==> src/rtl/pipeline_hazard_ctrl_if.sv <==
// pipeline_hazard_ctrl_if: hazard-detection inputs and per-stage control outputs
// of the pipeline hazard sequencer; master drives the hazard inputs, slave is the sequencer.
interface pipeline_hazard_ctrl_if #(
    parameter int REG_ADDR_W = 5,
    parameter int CNT_W      = 32
);
    logic [REG_ADDR_W-1:0] id_rs1_i;
    logic [REG_ADDR_W-1:0] id_rs2_i;
    logic [REG_ADDR_W-1:0] ex_rd_i;
    logic                  id_use_rs1_i;
    logic                  id_use_rs2_i;
    logic                  ex_mem_read_i;
    logic                  ex_mispredict_i;
    logic                  ex_mc_start_i;
    logic                  mc_done_i;
    logic                  mem_stall_i;
    logic                  pc_en_o;
    logic                  if_id_en_o;
    logic                  if_id_flush_o;
    logic                  id_ex_en_o;
    logic                  id_ex_flush_o;
    logic                  ex_mem_bubble_o;
    logic                  mc_busy_o;
    logic                  mc_timeout_o;
    logic [CNT_W-1:0]      stall_cnt_o;

    modport master (
        output id_rs1_i, id_rs2_i, ex_rd_i, id_use_rs1_i, id_use_rs2_i, ex_mem_read_i,
               ex_mispredict_i, ex_mc_start_i, mc_done_i, mem_stall_i,
        input  pc_en_o, if_id_en_o, if_id_flush_o, id_ex_en_o, id_ex_flush_o,
               ex_mem_bubble_o, mc_busy_o, mc_timeout_o, stall_cnt_o
    );

    modport slave (
        input  id_rs1_i, id_rs2_i, ex_rd_i, id_use_rs1_i, id_use_rs2_i, ex_mem_read_i,
               ex_mispredict_i, ex_mc_start_i, mc_done_i, mem_stall_i,
        output pc_en_o, if_id_en_o, if_id_flush_o, id_ex_en_o, id_ex_flush_o,
               ex_mem_bubble_o, mc_busy_o, mc_timeout_o, stall_cnt_o
    );
endinterface

==> src/rtl/pipeline_hazard_ctrl.sv <==
// pipeline_hazard_ctrl: stall/flush sequencer for PC, IF/ID, ID/EX and EX/MEM, covering
// memory back-pressure, mispredicts, load-use hazards and multi-cycle EX ops.
module pipeline_hazard_ctrl #(
    parameter int REG_ADDR_W = 5,
    parameter int MC_TIMEOUT = 64,
    parameter int CNT_W      = 32
) (
    input  logic                  clk,
    input  logic                  reset,
    pipeline_hazard_ctrl_if.slave bus
);
    localparam int MW = $clog2(MC_TIMEOUT);
    localparam logic [REG_ADDR_W-1:0] R0 = '0;

    typedef enum logic {RUN, MC_WAIT} state_t;

    state_t           state_q, state_d;
    logic [MW-1:0]    mc_cnt_q, mc_cnt_d;
    logic             done_seen_q, done_seen_d;
    logic             mc_timeout_q, mc_timeout_d;
    logic [CNT_W-1:0] stall_cnt_q, stall_cnt_d;
    logic             load_use, release_w, expire;
    logic             pc_en, if_id_en, if_id_flush, id_ex_en, id_ex_flush, bubble, busy;

    assign load_use = bus.ex_mem_read_i && (bus.ex_rd_i != R0) &&
                      ((bus.id_use_rs1_i && bus.id_rs1_i == bus.ex_rd_i) ||
                       (bus.id_use_rs2_i && bus.id_rs2_i == bus.ex_rd_i));
    assign release_w = (done_seen_q || bus.mc_done_i) && !bus.mem_stall_i;
    assign expire    = mc_cnt_q == MW'(MC_TIMEOUT - 1);

    always_comb begin
        pc_en        = 1'b1;
        if_id_en     = 1'b1;
        id_ex_en     = 1'b1;
        if_id_flush  = 1'b0;
        id_ex_flush  = 1'b0;
        bubble       = 1'b0;
        busy         = state_q == MC_WAIT;
        state_d      = state_q;
        mc_cnt_d     = mc_cnt_q;
        done_seen_d  = done_seen_q;
        mc_timeout_d = mc_timeout_q;
        if (state_q == RUN) begin
            if (bus.mem_stall_i) begin
                pc_en    = 1'b0;
                if_id_en = 1'b0;
                id_ex_en = 1'b0;
            end else if (bus.ex_mispredict_i) begin
                if_id_flush = 1'b1;
                id_ex_flush = 1'b1;
            end else if (bus.ex_mc_start_i) begin
                pc_en       = 1'b0;
                if_id_en    = 1'b0;
                id_ex_en    = 1'b0;
                bubble      = 1'b1;
                state_d     = MC_WAIT;
                mc_cnt_d    = '0;
                done_seen_d = 1'b0;
            end else if (load_use) begin
                pc_en       = 1'b0;
                if_id_en    = 1'b0;
                id_ex_flush = 1'b1;
            end
        end else begin
            mc_cnt_d    = mc_cnt_q + 1'b1;
            done_seen_d = done_seen_q || bus.mc_done_i;
            // A timeout releases exactly like a real completion so the pipeline never deadlocks.
            if (release_w || expire) begin
                state_d      = RUN;
                mc_timeout_d = mc_timeout_q || !release_w;
            end else begin
                pc_en    = 1'b0;
                if_id_en = 1'b0;
                id_ex_en = 1'b0;
                bubble   = 1'b1;
            end
        end
        if (reset) begin
            pc_en       = 1'b0;
            if_id_en    = 1'b0;
            id_ex_en    = 1'b0;
            if_id_flush = 1'b1;
            id_ex_flush = 1'b1;
            bubble      = 1'b1;
            busy        = 1'b0;
        end
        stall_cnt_d = stall_cnt_q + CNT_W'(!pc_en && !(&stall_cnt_q));
    end

    always_ff @(posedge clk) begin
        if (reset) begin
            state_q      <= RUN;
            mc_cnt_q     <= '0;
            done_seen_q  <= 1'b0;
            mc_timeout_q <= 1'b0;
            stall_cnt_q  <= '0;
        end else begin
            state_q      <= state_d;
            mc_cnt_q     <= mc_cnt_d;
            done_seen_q  <= done_seen_d;
            mc_timeout_q <= mc_timeout_d;
            stall_cnt_q  <= stall_cnt_d;
        end
    end

    assign bus.pc_en_o         = pc_en;
    assign bus.if_id_en_o      = if_id_en;
    assign bus.if_id_flush_o   = if_id_flush;
    assign bus.id_ex_en_o      = id_ex_en;
    assign bus.id_ex_flush_o   = id_ex_flush;
    assign bus.ex_mem_bubble_o = bubble;
    assign bus.mc_busy_o       = busy;
    assign bus.mc_timeout_o    = mc_timeout_q;
    assign bus.stall_cnt_o     = stall_cnt_q;
endmodule

==> src/flat_wrapper.sv <==
// flat-port wrapper written by rule: the top's interface ports become plain ports
module pipeline_hazard_ctrl_flat 
#(
    parameter int REG_ADDR_W = 5,
    parameter int MC_TIMEOUT = 64,
    parameter int CNT_W      = 32
)
  (clk, reset, bus_id_rs1_i, bus_id_rs2_i, bus_ex_rd_i, bus_id_use_rs1_i, bus_id_use_rs2_i, bus_ex_mem_read_i, bus_ex_mispredict_i, bus_ex_mc_start_i, bus_mc_done_i, bus_mem_stall_i, bus_pc_en_o, bus_if_id_en_o, bus_if_id_flush_o, bus_id_ex_en_o, bus_id_ex_flush_o, bus_ex_mem_bubble_o, bus_mc_busy_o, bus_mc_timeout_o, bus_stall_cnt_o);
  pipeline_hazard_ctrl_if #(.REG_ADDR_W(REG_ADDR_W), .CNT_W(CNT_W)) bus_i ();
  input  logic clk;
  input  logic reset;
  input wire logic [$bits(bus_i.id_rs1_i)-1:0] bus_id_rs1_i;
  input wire logic [$bits(bus_i.id_rs2_i)-1:0] bus_id_rs2_i;
  input wire logic [$bits(bus_i.ex_rd_i)-1:0] bus_ex_rd_i;
  input wire logic [$bits(bus_i.id_use_rs1_i)-1:0] bus_id_use_rs1_i;
  input wire logic [$bits(bus_i.id_use_rs2_i)-1:0] bus_id_use_rs2_i;
  input wire logic [$bits(bus_i.ex_mem_read_i)-1:0] bus_ex_mem_read_i;
  input wire logic [$bits(bus_i.ex_mispredict_i)-1:0] bus_ex_mispredict_i;
  input wire logic [$bits(bus_i.ex_mc_start_i)-1:0] bus_ex_mc_start_i;
  input wire logic [$bits(bus_i.mc_done_i)-1:0] bus_mc_done_i;
  input wire logic [$bits(bus_i.mem_stall_i)-1:0] bus_mem_stall_i;
  output wire logic [$bits(bus_i.pc_en_o)-1:0] bus_pc_en_o;
  output wire logic [$bits(bus_i.if_id_en_o)-1:0] bus_if_id_en_o;
  output wire logic [$bits(bus_i.if_id_flush_o)-1:0] bus_if_id_flush_o;
  output wire logic [$bits(bus_i.id_ex_en_o)-1:0] bus_id_ex_en_o;
  output wire logic [$bits(bus_i.id_ex_flush_o)-1:0] bus_id_ex_flush_o;
  output wire logic [$bits(bus_i.ex_mem_bubble_o)-1:0] bus_ex_mem_bubble_o;
  output wire logic [$bits(bus_i.mc_busy_o)-1:0] bus_mc_busy_o;
  output wire logic [$bits(bus_i.mc_timeout_o)-1:0] bus_mc_timeout_o;
  output wire logic [$bits(bus_i.stall_cnt_o)-1:0] bus_stall_cnt_o;
  assign bus_i.id_rs1_i = bus_id_rs1_i;
  assign bus_i.id_rs2_i = bus_id_rs2_i;
  assign bus_i.ex_rd_i = bus_ex_rd_i;
  assign bus_i.id_use_rs1_i = bus_id_use_rs1_i;
  assign bus_i.id_use_rs2_i = bus_id_use_rs2_i;
  assign bus_i.ex_mem_read_i = bus_ex_mem_read_i;
  assign bus_i.ex_mispredict_i = bus_ex_mispredict_i;
  assign bus_i.ex_mc_start_i = bus_ex_mc_start_i;
  assign bus_i.mc_done_i = bus_mc_done_i;
  assign bus_i.mem_stall_i = bus_mem_stall_i;
  assign bus_pc_en_o = bus_i.pc_en_o;
  assign bus_if_id_en_o = bus_i.if_id_en_o;
  assign bus_if_id_flush_o = bus_i.if_id_flush_o;
  assign bus_id_ex_en_o = bus_i.id_ex_en_o;
  assign bus_id_ex_flush_o = bus_i.id_ex_flush_o;
  assign bus_ex_mem_bubble_o = bus_i.ex_mem_bubble_o;
  assign bus_mc_busy_o = bus_i.mc_busy_o;
  assign bus_mc_timeout_o = bus_i.mc_timeout_o;
  assign bus_stall_cnt_o = bus_i.stall_cnt_o;
  pipeline_hazard_ctrl #(.REG_ADDR_W(REG_ADDR_W), .MC_TIMEOUT(MC_TIMEOUT), .CNT_W(CNT_W)) u_core (.clk(clk), .reset(reset), .bus(bus_i));
endmodule
==> config.mk <==
export PLATFORM = asap7
export DESIGN_NAME = pipeline_hazard_ctrl_flat
export DESIGN_NICKNAME = d
export VERILOG_FILES = /design/src/rtl/pipeline_hazard_ctrl_if.sv /design/src/rtl/pipeline_hazard_ctrl.sv /design/src/flat_wrapper.sv
export SDC_FILE = /design/constraint.sdc
export NUM_CORES = 1
export LEC_CHECK = 0
export BUFFER_PORTS_ARGS = -buffer_cell BUFx2_ASAP7_75t_R
export CAP_MARGIN = 10
export CORE_MARGIN = 1.5
export CORE_UTILIZATION = 40
export CORNER = TC
export CTS_BUF_LIST = BUFx4_ASAP7_75t_R BUFx8_ASAP7_75t_R
export CTS_CLUSTER_DIAMETER = 50
export DETAILED_ROUTE_END_ITERATION = 16
export PLACE_DENSITY = 0.69
export REMOVE_ABC_BUFFERS = 1
export SETUP_SLACK_MARGIN = 2.0
export SLEW_MARGIN = 20
export SYNTH_ARGS = -nofsm -noshare
export SYNTH_HDL_FRONTEND = slang
export SYNTH_SLANG_ARGS = --single-unit
==> constraint.sdc <==
# times in ps, capacitances in fF
create_clock -name clk -period 490 [get_ports clk]
set_clock_uncertainty 10 [all_clocks]
set_input_delay 24.5 -clock clk [delete_from_list [all_inputs] [get_ports clk]]
set_output_delay 24.5 -clock clk [all_outputs]
set_load 5 [all_outputs]
### Yosys cells after proc, flatten, opt, wreduce, memory -nomap -nowiden

Index checks and enable logic that the tools add are counted.

| word-level totals | value |
|---|---|
| word-level logic and storage cells | 68 |
| input bits | 24 |
| output and inout port bits | 40 |
| register bits after elaboration | 41 |

| operators by class | value |
|---|---|
| reductions and logical operators | 19 |
| add/sub/neg operators | 2 |
| eq/ne operators | 5 |
| mux-type cells | 37 |

Operators by type and width:

| kind | count |
|---|---|
| $mux 1 | 33 |
| $add 32x1->32 | 1 |
| $reduce_and 32->1 | 1 |
| $mux 6 | 4 |
| $eq 5x5->1 | 2 |
| $add 6x1->6 const B | 1 |
| $eq 6x6->1 const B | 1 |
| $logic_and 1x1->1 | 6 |
| $reduce_bool 5->1 | 1 |
| $logic_not 1->1 | 4 |
| $logic_or 1x1->1 | 4 |
| $ne 2x1->1 const B | 2 |
| $reduce_and 3->1 | 1 |
| $reduce_and 2->1 | 1 |
| $reduce_bool 2->1 | 1 |

### Longest topological paths before layout

Gate-level depths: netlist (run 1).

| logic depth | value |
|---|---|
| word-level depth | 13 |
| depth in mapped cells | 8 |
| depth with buffers taken out | 7 |

### Least setup slack after synthesis (run 1)

Ideal clock, no wire load.

| timing | value |
|---|---|
| path type | register to register |
| start point | reg u_core.mc_cnt_q[0] |
| end point | reg u_core.stall_cnt_q[25] (netlist: u_core.bus.stall_cnt_o[25]) |
| required time | 460.5 ps |
| period minus slack after synthesis | 359.1 ps |
| buffers on the path | 1 |
| stages on the path, launching flop included | 9 |
| arrival time | 329.5 ps |
| setup time | 19.5 ps |
| slack | 130.9 ps |
| cell sequence | DFFHQNx1 OR4x1 OR3x1 AO21x1 AOI221x1 OR2x2 BUFx6f OA21x2 OA21x2 |

| between the ends | value |
|---|---|
| longest elaborated chain between the ends | 8 |

RTL lines:

| element | line | source |
|---|---|---|
| start, declared | pipeline_hazard_ctrl.sv:18 | `logic [MW-1:0] mc_cnt_q, mc_cnt_d;` |
| start signal, assigned | pipeline_hazard_ctrl.sv:99 | `mc_cnt_q <= mc_cnt_d;` |
| $eq 6x6->1 | pipeline_hazard_ctrl.sv:29 | `assign expire = mc_cnt_q == MW'(MC_TIMEOUT - 1);` |
| $logic_or 1x1->1 | pipeline_hazard_ctrl.sv:68 | `if (release_w \|\| expire) begin` |
| $mux 1 | pipeline_hazard_ctrl.sv:68 |  |
| $mux 1 | pipeline_hazard_ctrl.sv:43 | `if (state_q == RUN) begin` |
| $mux 1 | pipeline_hazard_ctrl.sv:78 | `if (reset) begin` |
| $logic_not 1->1 | pipeline_hazard_ctrl.sv:87 | `stall_cnt_d = stall_cnt_q + CNT_W'(!pc_en && !(&stall_cnt_q));` |
| $logic_and 1x1->1 | pipeline_hazard_ctrl.sv:87 |  |
| $add 32x1->32 | pipeline_hazard_ctrl.sv:87 |  |
| end signal, assigned | pipeline_hazard_ctrl.sv:102 | `stall_cnt_q <= stall_cnt_d;` |
| end, declared | pipeline_hazard_ctrl.sv:21 | `logic [CNT_W-1:0] stall_cnt_q, stall_cnt_d;` |

No other way between the ends.
A chain may end at the register's enable or synchronous reset.

### Worst setup path in the final report (run 1)

| timing | value |
|---|---|
| start point | reg u_core.mc_cnt_q[0] |
| end point | out bus_if_id_en_o |

| between the ends | value |
|---|---|
| longest elaborated chain between the ends | 5 |

RTL lines:

| element | line | source |
|---|---|---|
| $eq 6x6->1 | pipeline_hazard_ctrl.sv:29 |  |
| $logic_or 1x1->1 | pipeline_hazard_ctrl.sv:68 |  |
| $mux 1 | pipeline_hazard_ctrl.sv:68 |  |
| $mux 1 | pipeline_hazard_ctrl.sv:43 |  |
| $mux 1 | pipeline_hazard_ctrl.sv:78 |  |
| end, declared | flat_wrapper.sv:23 | `output wire logic [$bits(bus_i.if_id_en_o)-1:0] bus_if_id_en_o;` |

No other way between the ends.

==> results of run 1 <==
## through the flow
stage / instance area [um2] / setup slack [ps] / total power, mW
after floorplan: 32.78 / 15.20 / 0.1234
after global placement: 39.38 / 113.1 / 0.1319
after detailed placement: 39.38 / 108.6 / 0.1321
after CTS: 40.30 / 93.80 / 0.1870
after global routing: 40.30 / 81.36 / 0.1909
final: 40.30 / 93.84 / 0.1861
## cells by family (layout without fill, tap and decap cells)
family                    after synthesis  after routing  share of synthesized area (%)
DFF                                    41             41                          35.61
AOI/OAI and AO/OA                      47             47                          16.54
xor gates and xnor gates               16             16                          7.642
buffers and inverters                  50            115                          7.729
and+or+nand+nor                       115            115                          32.48
## worst reg2reg max path, stage delays in order, from the launching register on
cell and delay (ps):
DFFHQNx1 71, OR5x1 62, OR5x1 59, NOR3x2 28, OR3x1 32, OR2x2 47, OR3x1 36, AND3x1 27
## per-layer routing
metal	vias to the layer above	part of all wire (%)
M7	-	0
M6	0	0
M5	0	2.6
M4	27	11
M3	106	45
M2	1309	41
M1	1043	-
## power breakdown
group	switching (mW)	internal, mW
clock network	0.0366	0.0217
registers	0.00189	0.100
logic	0.0133	0.0125
## Yosys cell counts, drive strengths merged
| library cell | n | share of area, % |
|---|---|---|
| OAI21 | 12 | 4.2 |
| OA21 | 11 | 3.3 |
| AND3 | 23 | 6.0 |
| DFFHQN | 41 | 36 |
| OR5 | 6 | 2.1 |
| NOR3 | 3 | 1.8 |
| AO32 | 1 | 0.35 |
| AOI221 | 2 | 1.2 |
| XNOR2 | 16 | 7.6 |
| NAND2 | 14 | 3.6 |
| OR4 | 14 | 4.3 |
| BUF | 9 | 2.4 |
| OR3 | 23 | 6.0 |
| AOI211 | 1 | 0.52 |
| OR2 | 13 | 3.4 |
| AND2 | 8 | 2.1 |
| AO211 | 1 | 0.69 |
| AO31 | 1 | 0.69 |
| AND4 | 3 | 0.91 |
| NOR2 | 8 | 2.3 |
| AOI21 | 7 | 2.4 |
| AO21 | 8 | 2.1 |
| INV | 41 | 5.3 |
| OA211 | 3 | 1.0 |
## state kept, by name, indices dropped and copies added (netlist names)
signal and cells:
u_core.mc_cnt_q 6, u_core.bus.mc_timeout_o 1, u_core.state_q 1, u_core.bus.stall_cnt_o 32
u_core.done_seen_q 1
## layout make-up
class | instances | area (um2) | share of cell area (%)
multi-input cells | 178 | 19.03 | 47.21
flip-flops and latches | 41 | 11.96 | 29.67
repair buffers | 66 | 4.826 | 11.98
well taps | 66 | 1.925 | 4.776
inverters | 41 | 1.793 | 4.450
clock buffers | 5 | 0.5103 | 1.266
clock inverters | 3 | 0.2624 | 0.6512
## final timing paths
kind | startpoint | to | slack, ps | cells past startpoint
max | u_core.mc_cnt_q[0] | bus_if_id_en_o | 94 | 6
min | reset | u_core.mc_cnt_q[0] | 8 | 3
max reg2reg | u_core.bus.stall_cnt_o[26] | u_core.bus.stall_cnt_o[19] | 107 | 7
min reg2reg | u_core.bus.stall_cnt_o[12] | u_core.bus.stall_cnt_o[12] | 47 | 1
==> run metrics, run 1 <==
status=completed; H-tree lvl count=2; DRT Wirelength=648 um; Port Buffer Count=63; final count of negative-setup-slack endpoints=0; vias=2,485; Max Cap Viol=0; crit path time final=just under 400 ps; CTS tree=done; synthesis-to-layout area growth=20.02%; DR vias/cell=6.213; vias in the first global route=2,343; Synth warnings=1; commonest non-fill, non-tap cells in the layout=BUFx2 (65), INVx1 (41), DFFHQNx1 (41), AND3x1 (23), OR3x1 (22); leading cell type in the layout, fill and taps excluded=BUFx2; part of the cycle the worst path needs=80.85%; M4 routed WL=73 um; CTS resizes=0; floorplan core area=81.31 um2; fin nets=357; pin count of the biggest net entering global routing=33; Yosys reg bits=just over 40; share of cells above drive strength 1=between 30% and 40%; initial core utilization=around 41%; worst vdd ir=around 1.5 mV; Slew @ Worst Pin=232.7 ps; Seq/Total Area, Yosys=35.61%; critical path type=reg -> out; count of cell types in the netlist=28; postcts setup bufs=0; GR Overflow Total=0; Final Util=49.56%; clock latency at the later pin of the worst-skew pair=58 ps; final hold viol count=0; RSZ-0062 raised after global routing=no; Rel. slew slack=27.29%; iteration count of the initial detailed-routing pass=4; Setup TNS Final=0 ps; n_diodes=0; post-route ant nets=0; WL M2=267 um; Worst Path Arrival=362 ps; Worst setup SP type=flip-flop; post-cts hold buffer count=2; Global Route Usage Sum=under 10%; Max stage delay cell, worst path=DFFHQNx1; Mapped Area=33.58 um2; first-pass GRT wire length=1.074 mm; Sink Count=41; peak per-stage delay on the critical path=76 ps; # fillers=444; Cell Chain, Critical Path=OR4x1, OR3x1, AO21x1, AOI221x1, BUFx3, BUFx2; # IOs=64; gr busiest metal=M2; DRT iter0 DRCs=53; Worst EP required=approximately 460 ps; Worst Path Buf+Inv=2; Core Rows=33; Clock Path Buffers=2; drt wl/cell=between 1.5 and 2 um; M4 Track Usage GR=between 3 and 4%; non-filler cells, final=400; largest delay contributor family on the critical path=simple AND/OR/NAND/NOR gates; Post-Syn Instances=269; CP Max Fanout=15; Placed Cells=390; M3 wire len=290 um; Syn Area/Cell=0.1248 um2; pins over their slew limit=0; M3 Use GR=under 10%; Final Wtd Congestion=0.5294; GR Util M2=11.34%; hold crit path type=in -> reg; CTS Root Cell=BUFx4; DRC Markers=0; Worst-path clk slew=between 20 and 30 ps; Die Wd=12.16 um; PwrDens=4619 nW/um2; Post-DP HPWL=511.4 um; hold_ws=7.728 ps; Fmax achieved=approximately 2.5 GHz; Die Y=12.16 um; Pleak=36.42 nW; Critical Path End Type=output port; die area=147.9 um2; total CTS buffers=5
Power figures use the tool's default switching activity.
==> inputs of run 2 (changes only) <==
clock period = 370 ps   (was 490 ps; I/O delays follow)
==> run 2 against run 1 <==
Core utilization rose by 2.9 points. Design area rose by 5.8%. Sequential share of layout area fell by 1.6 points. Global-route usage rose by 0.084 points. Die area did not move. Power rose by 36%. Highest routed layer unchanged.
==> run metrics, run 2 (same netlist as run 1, synthesis figures left out) <==
status=completed; final count of negative-setup-slack endpoints=0; leading cell type in the layout, fill and taps excluded=BUFx2; n_diodes=0; max FFs per register=32; H-tree lvl count=2; Net Sw Frac=25.95%; total CTS buffers=5; Critical Path End Type=output port; Worst Path Arrival=325 ps; post-route ant nets=0; internal power=0.1877 mW; critical path type=reg -> out; DRT iter0 DRCs=47; Slew @ Worst Pin=86.27 ps; CTS tree=done; pins over their slew limit=0; worst vdd ir=1.733 mV; Worst Path Buf+Inv=2; Multi-input gate area=19.04 um2; Sink Count=approximately 40; CP Max Fanout=7; Worst setup SP type=flip-flop; Die Y=12.16 um; Fmax achieved=2.826 GHz; # IOs=64; Final Wtd Congestion=0.5326; Core Rows=33; DR vias/cell=between 6 and 7; drt wl/cell=1.551 um; Clock Path Buffers=2; vias=2,572; iteration count of the initial detailed-routing pass=3; combinational share of power=15.3%; Clk pwr share=31.9%; hold crit path type=in -> reg; crit path time final=about 350 ps; Global Route Usage Sum=5.394%; Max stage delay cell, worst path=DFFHQNx1; Worst-path clk slew=approximately 24 ps; commonest non-fill, non-tap cells in the layout=BUFx2 (66), INVx1 (41), DFFHQNx1 (41), BUFx3 (24), AND3x1 (23); vias in the first global route=2,451; floorplan core area=81.31 um2; pin count of the biggest net entering global routing=23; final hold viol count=0; Cell Chain, Critical Path=OR4x1, OR3x1, AO21x2, AOI221x1, BUFx6f, BUFx2; first-pass GRT wire length=between 1 and 1.5 mm; NetSw=around 0.066 mW; fin nets=between 300 and 400; Die Wd=12.16 um; Final Util=52.41%; reg2reg setup slack=roughly 17 ps; peak per-stage delay on the critical path=around 56 ps; Post-DP HPWL=531.2 um; synthesis-to-layout area growth=26.92%; Max Cap Viol=0; CTS Root Cell=BUFx4; GR Overflow Total=0; initial core utilization=41.29%; die area=approximately 150 um2; part of the cycle the worst path needs=approximately 96%; Port Buffer Count=63; Pleak=41.34 nW; share of power burned in registers=between 50% and 60%; RSZ-0062 raised after global routing=no; share of cells above drive strength 1=between 40% and 50%; Worst EP required=342 ps; Rel. slew slack=73.04%; clock latency at the later pin of the worst-skew pair=57 ps; # fillers=439; hold_ws=about 6.0 ps; Sequential Area=11.96 um2; largest delay contributor family on the critical path=simple AND/OR/NAND/NOR gates; DRT Wirelength=659 um; DRC Markers=0; PwrDens=5949 nW/um2
run 2: cell type report:
type	count	area share (%)
clock buffers	6	1.608
well taps	66	4.516
clock inverters	2	0.3763
multi-input cells	178	44.68
inverters	41	4.208
repair buffers	91	16.56
flip-flops and latches	41	28.05
run 2: worst reg2reg max path, stage delays in order (launching register included):
cell	delay [ps]
DFFHQNx1	64
OR5x1	62
OR3x1	43
OR3x1	42
OR2x2	49
OR5x1	56
AOI21x1	13
run 2: worst paths after layout:
| path | cells past startpoint | to | from |
|---|---|---|---|
| min reg2reg | 1 | u_core.bus.stall_cnt_o[31] | u_core.bus.stall_cnt_o[31] |
| min | 3 | u_core.mc_cnt_q[0] | reset |
| max | 6 | bus_pc_en_o | u_core.mc_cnt_q[0] |
| max reg2reg | 6 | u_core.bus.stall_cnt_o[31] | u_core.bus.stall_cnt_o[8] |
run 2: layer usage:
metal	vias to the layer above	GRT usage [%]	wire length, um
M1	1093	-	-
M2	1327	11.39	260
M3	127	10.22	303
M4	25	3.690	82
M5	0	1.129	12
M6	0	0	0
M7	-	0	0
run 2: metrics by stage:
| step | cell area [um2] | total power, mW | setup slack, ps | std cells | TNS (ps) |
|---|---|---|---|---|---|
| after global routing | 42.62 | 0.2608 | 3.727 | 425 | 0 |
| after floorplan | 32.78 | 0.1634 | -104.8 | 260 | -2382 |
| after global placement | 41.22 | 0.1768 | 15.24 | 411 | 0 |
| final | 42.62 | 0.2535 | 16.09 | 425 | 0 |
| after detailed placement | 41.22 | 0.1772 | 6.989 | 411 | 0 |
| after CTS | 42.27 | 0.2541 | 6.963 | 421 | 0 |
run 2: timing repair:
| item | in CTS | in global routing |
|---|---|---|
| gates resized for setup | 2 | 1 |
| cloned | 0 | 1 |
| hold buffers | 2 | 0 |
| hold endpoints to repair | 9 | 0 |
| pin swaps | 0 | 2 |
| setup endpoints to repair | 2 | 2 |
| setup buffers | 0 | 3 |
run 2: power groups by stage:
stage / clock network, mW / logic, mW / registers [mW]
final: 0.0808 / 0.0389 / 0.134
after global routing: 0.0861 / 0.0408 / 0.134
after global placement: 0 / 0.0374 / 0.139
after detailed placement: 0 / 0.0377 / 0.140
after CTS: 0.0820 / 0.0383 / 0.134
after floorplan: 0 / 0.0229 / 0.140
==> inputs of run 3 (changes only) <==
CORE_UTILIZATION = 45   (was 40)
PLACE_DENSITY = 0.75   (was 0.69)
==> run 3 against run 2 <==
Cell count fell by 1.2%. Clock power decreased by 16%. Clock-buffer cell count fell by 1. Worst setup slack got worse by 1.8 ps. Routed wire length is 2.1% lower. Core utilization rose by 6.5 points. Maximum frequency down 0.51%. Non-clock buffer count stayed put. Flip-flop and latch count stayed put. Power is 4.9% lower. Design area shrank 0.62%. Sequential share of layout area is 0.17 points higher. Critical path type unchanged. Critical endpoint is now bus_if_id_en_o.
==> run metrics, run 3 (same netlist as run 1, synthesis figures left out) <==
status=completed; Die Wd=11.64 um; Critical Path End Type=output port; vias in the first global route=2,479; final hold viol count=0; synthesis-to-layout area growth=26.14%; DRT iter0 DRCs=60; Setup TNS Final=0 ps; Worst EP required=roughly 340 ps; Worst Reg-to-Reg Cells=8; Slew @ Worst Pin=around 90 ps; drt wl/cell=1.536 um; H-tree lvl count=2; worst vdd ir=1.581 mV; Clock Path Buffers=2; crit path time final=~360 ps; DRC Markers=0; initial core utilization=46.72%; total CTS buffers=5; PwrDens=5689 nW/um2; part of the cycle the worst path needs=96.14%; max FFs per register=32; Hold Startpoint=reset; share of cells above drive strength 1=a little over two fifths; vias=2,579; pin count of the biggest net entering global routing=21; iteration count of the initial detailed-routing pass=2; Final Wtd Congestion=between 0.5 and 0.6; CP Max Fanout=11; Worst setup SP type=flip-flop; Core Rows=31; commonest non-fill, non-tap cells in the layout=BUFx2 (65), INVx1 (41), DFFHQNx1 (41), BUFx3 (24), AND3x1 (23); Die Y=11.64 um; Port Buffer Count=63; Pleak=slightly above 40 nW; first-pass GRT wire length=1.058 mm; Critical Path Start=u_core.mc_cnt_q[3]; overall power=0.2410 mW; hold crit path type=in -> reg; Post-DP HPWL=531.4 um; critical path type=reg -> out; M3 wire len=296 um; fin nets=382; Sink Count=41; Fmax achieved=approximately 2.8 GHz; leading cell type in the layout, fill and taps excluded=BUFx2; CTS Root Cell=BUFx4; RSZ-0062 raised after global routing=no; Rel. slew slack=between 70% and 80%; clock latency at the later pin of the worst-skew pair=56 ps; DR vias/cell=6.140; n_diodes=0; Global Route Usage Sum=5.837%; CTS tree=done; GR Overflow Total=0; pins over their slew limit=0; M4 routed WL=approximately 85 um; reg2reg start=u_core.bus.stall_cnt_o[25]; die area=135.4 um2; WHS Path Cells=3; floorplan core area=71.86 um2; # IOs=64; DRT Wirelength=645 um; Worst Path Arrival=roughly 330 ps; post-route ant nets=0; Max Cap Viol=0; WL M2=between 200 and 250 um; final count of negative-setup-slack endpoints=0; Worst-path clk slew=23 ps; # fillers=400
run 3: cell types whose count changed in the layout (fill, tap and decap cells not counted):
cell    before  now
INVx2        0    1
BUFx2       66   65
INVx4        1    0
BUFx8        1    0
AO21x2       1    0
AO21x1       7    8
BUFx6f       1    2
run 3: worst paths after layout:
kind         slack (ps)                    endpoint
max                  14              bus_if_id_en_o
min                   7          u_core.mc_cnt_q[0]
max reg2reg          19  u_core.bus.stall_cnt_o[26]
min reg2reg          47  u_core.bus.stall_cnt_o[12]
run 3: timing repair:
| item | 4_1_cts | 5_1_grt |
|---|---|---|
| resized for setup | 2 | 0 |
| hold endpoints to repair | 9 | 0 |
| hold buffers | 2 | 0 |
| pin swaps | 0 | 1 |
| endpoints found under the setup margin | 2 | 2 |
| setup buffers | 0 | 4 |
run 3: worst max-delay path, cell delays in order, from the launching register on:
cell	delay [ps]
DFFHQNx1	60
OR4x1	49
OR3x1	38
AO21x1	34
AOI221x1	27
BUFx6f	31
BUFx2	30
run 3: routing by layer:
layer | vias to the layer above | global-route usage [%] | share of wire, %
M1 | 1092 | - | -
M2 | 1322 | 11.99 | 39
M3 | 138 | 11.33 | 46
M4 | 27 | 3.820 | 13
M5 | 0 | 1.395 | 2.3
M6 | 0 | 0 | 0
M7 | - | 0 | 0
run 3: layout make-up:
| cell class | count | area [um2] | share of cell area [%] |
|---|---|---|---|
| Clock inverter | 2 | 0.1312 | 0.3098 |
| Inverter | 41 | 1.793 | 4.234 |
| Multi-Input combinational cell | 178 | 19.03 | 44.92 |
| Timing Repair Buffer | 91 | 7.130 | 16.83 |
| Tap cell | 62 | 1.808 | 4.269 |
| Sequential cell | 41 | 11.96 | 28.23 |
| Clock buffer | 5 | 0.5103 | 1.205 |
run 3: where the power goes:
part / internal, mW / total [mW] / switching, mW
combinational: 0.0195 / 0.0392 / 0.0197
clock: 0.0264 / 0.0680 / 0.0416
sequential: 0.133 / 0.134 / 0.00119
total: 0.178 / 0.241 / 0.0625
run 3: stage by stage:
stage	worst slack (ps)	utilization, %	cells	area, um2	hold WS (ps)
6_report	14.29	58.94	420	42.35	7.277
5_1_grt	3.043	58.94	420	42.35	8.503
3_5_place_dp	7.394	57.19	407	41.10	47.09
4_1_cts	6.992	58.37	416	41.95	6.123
2_1_floorplan	-104.8	-	260	32.78	3.209
3_3_place_gp	15.56	57.19	407	41.10	47.03
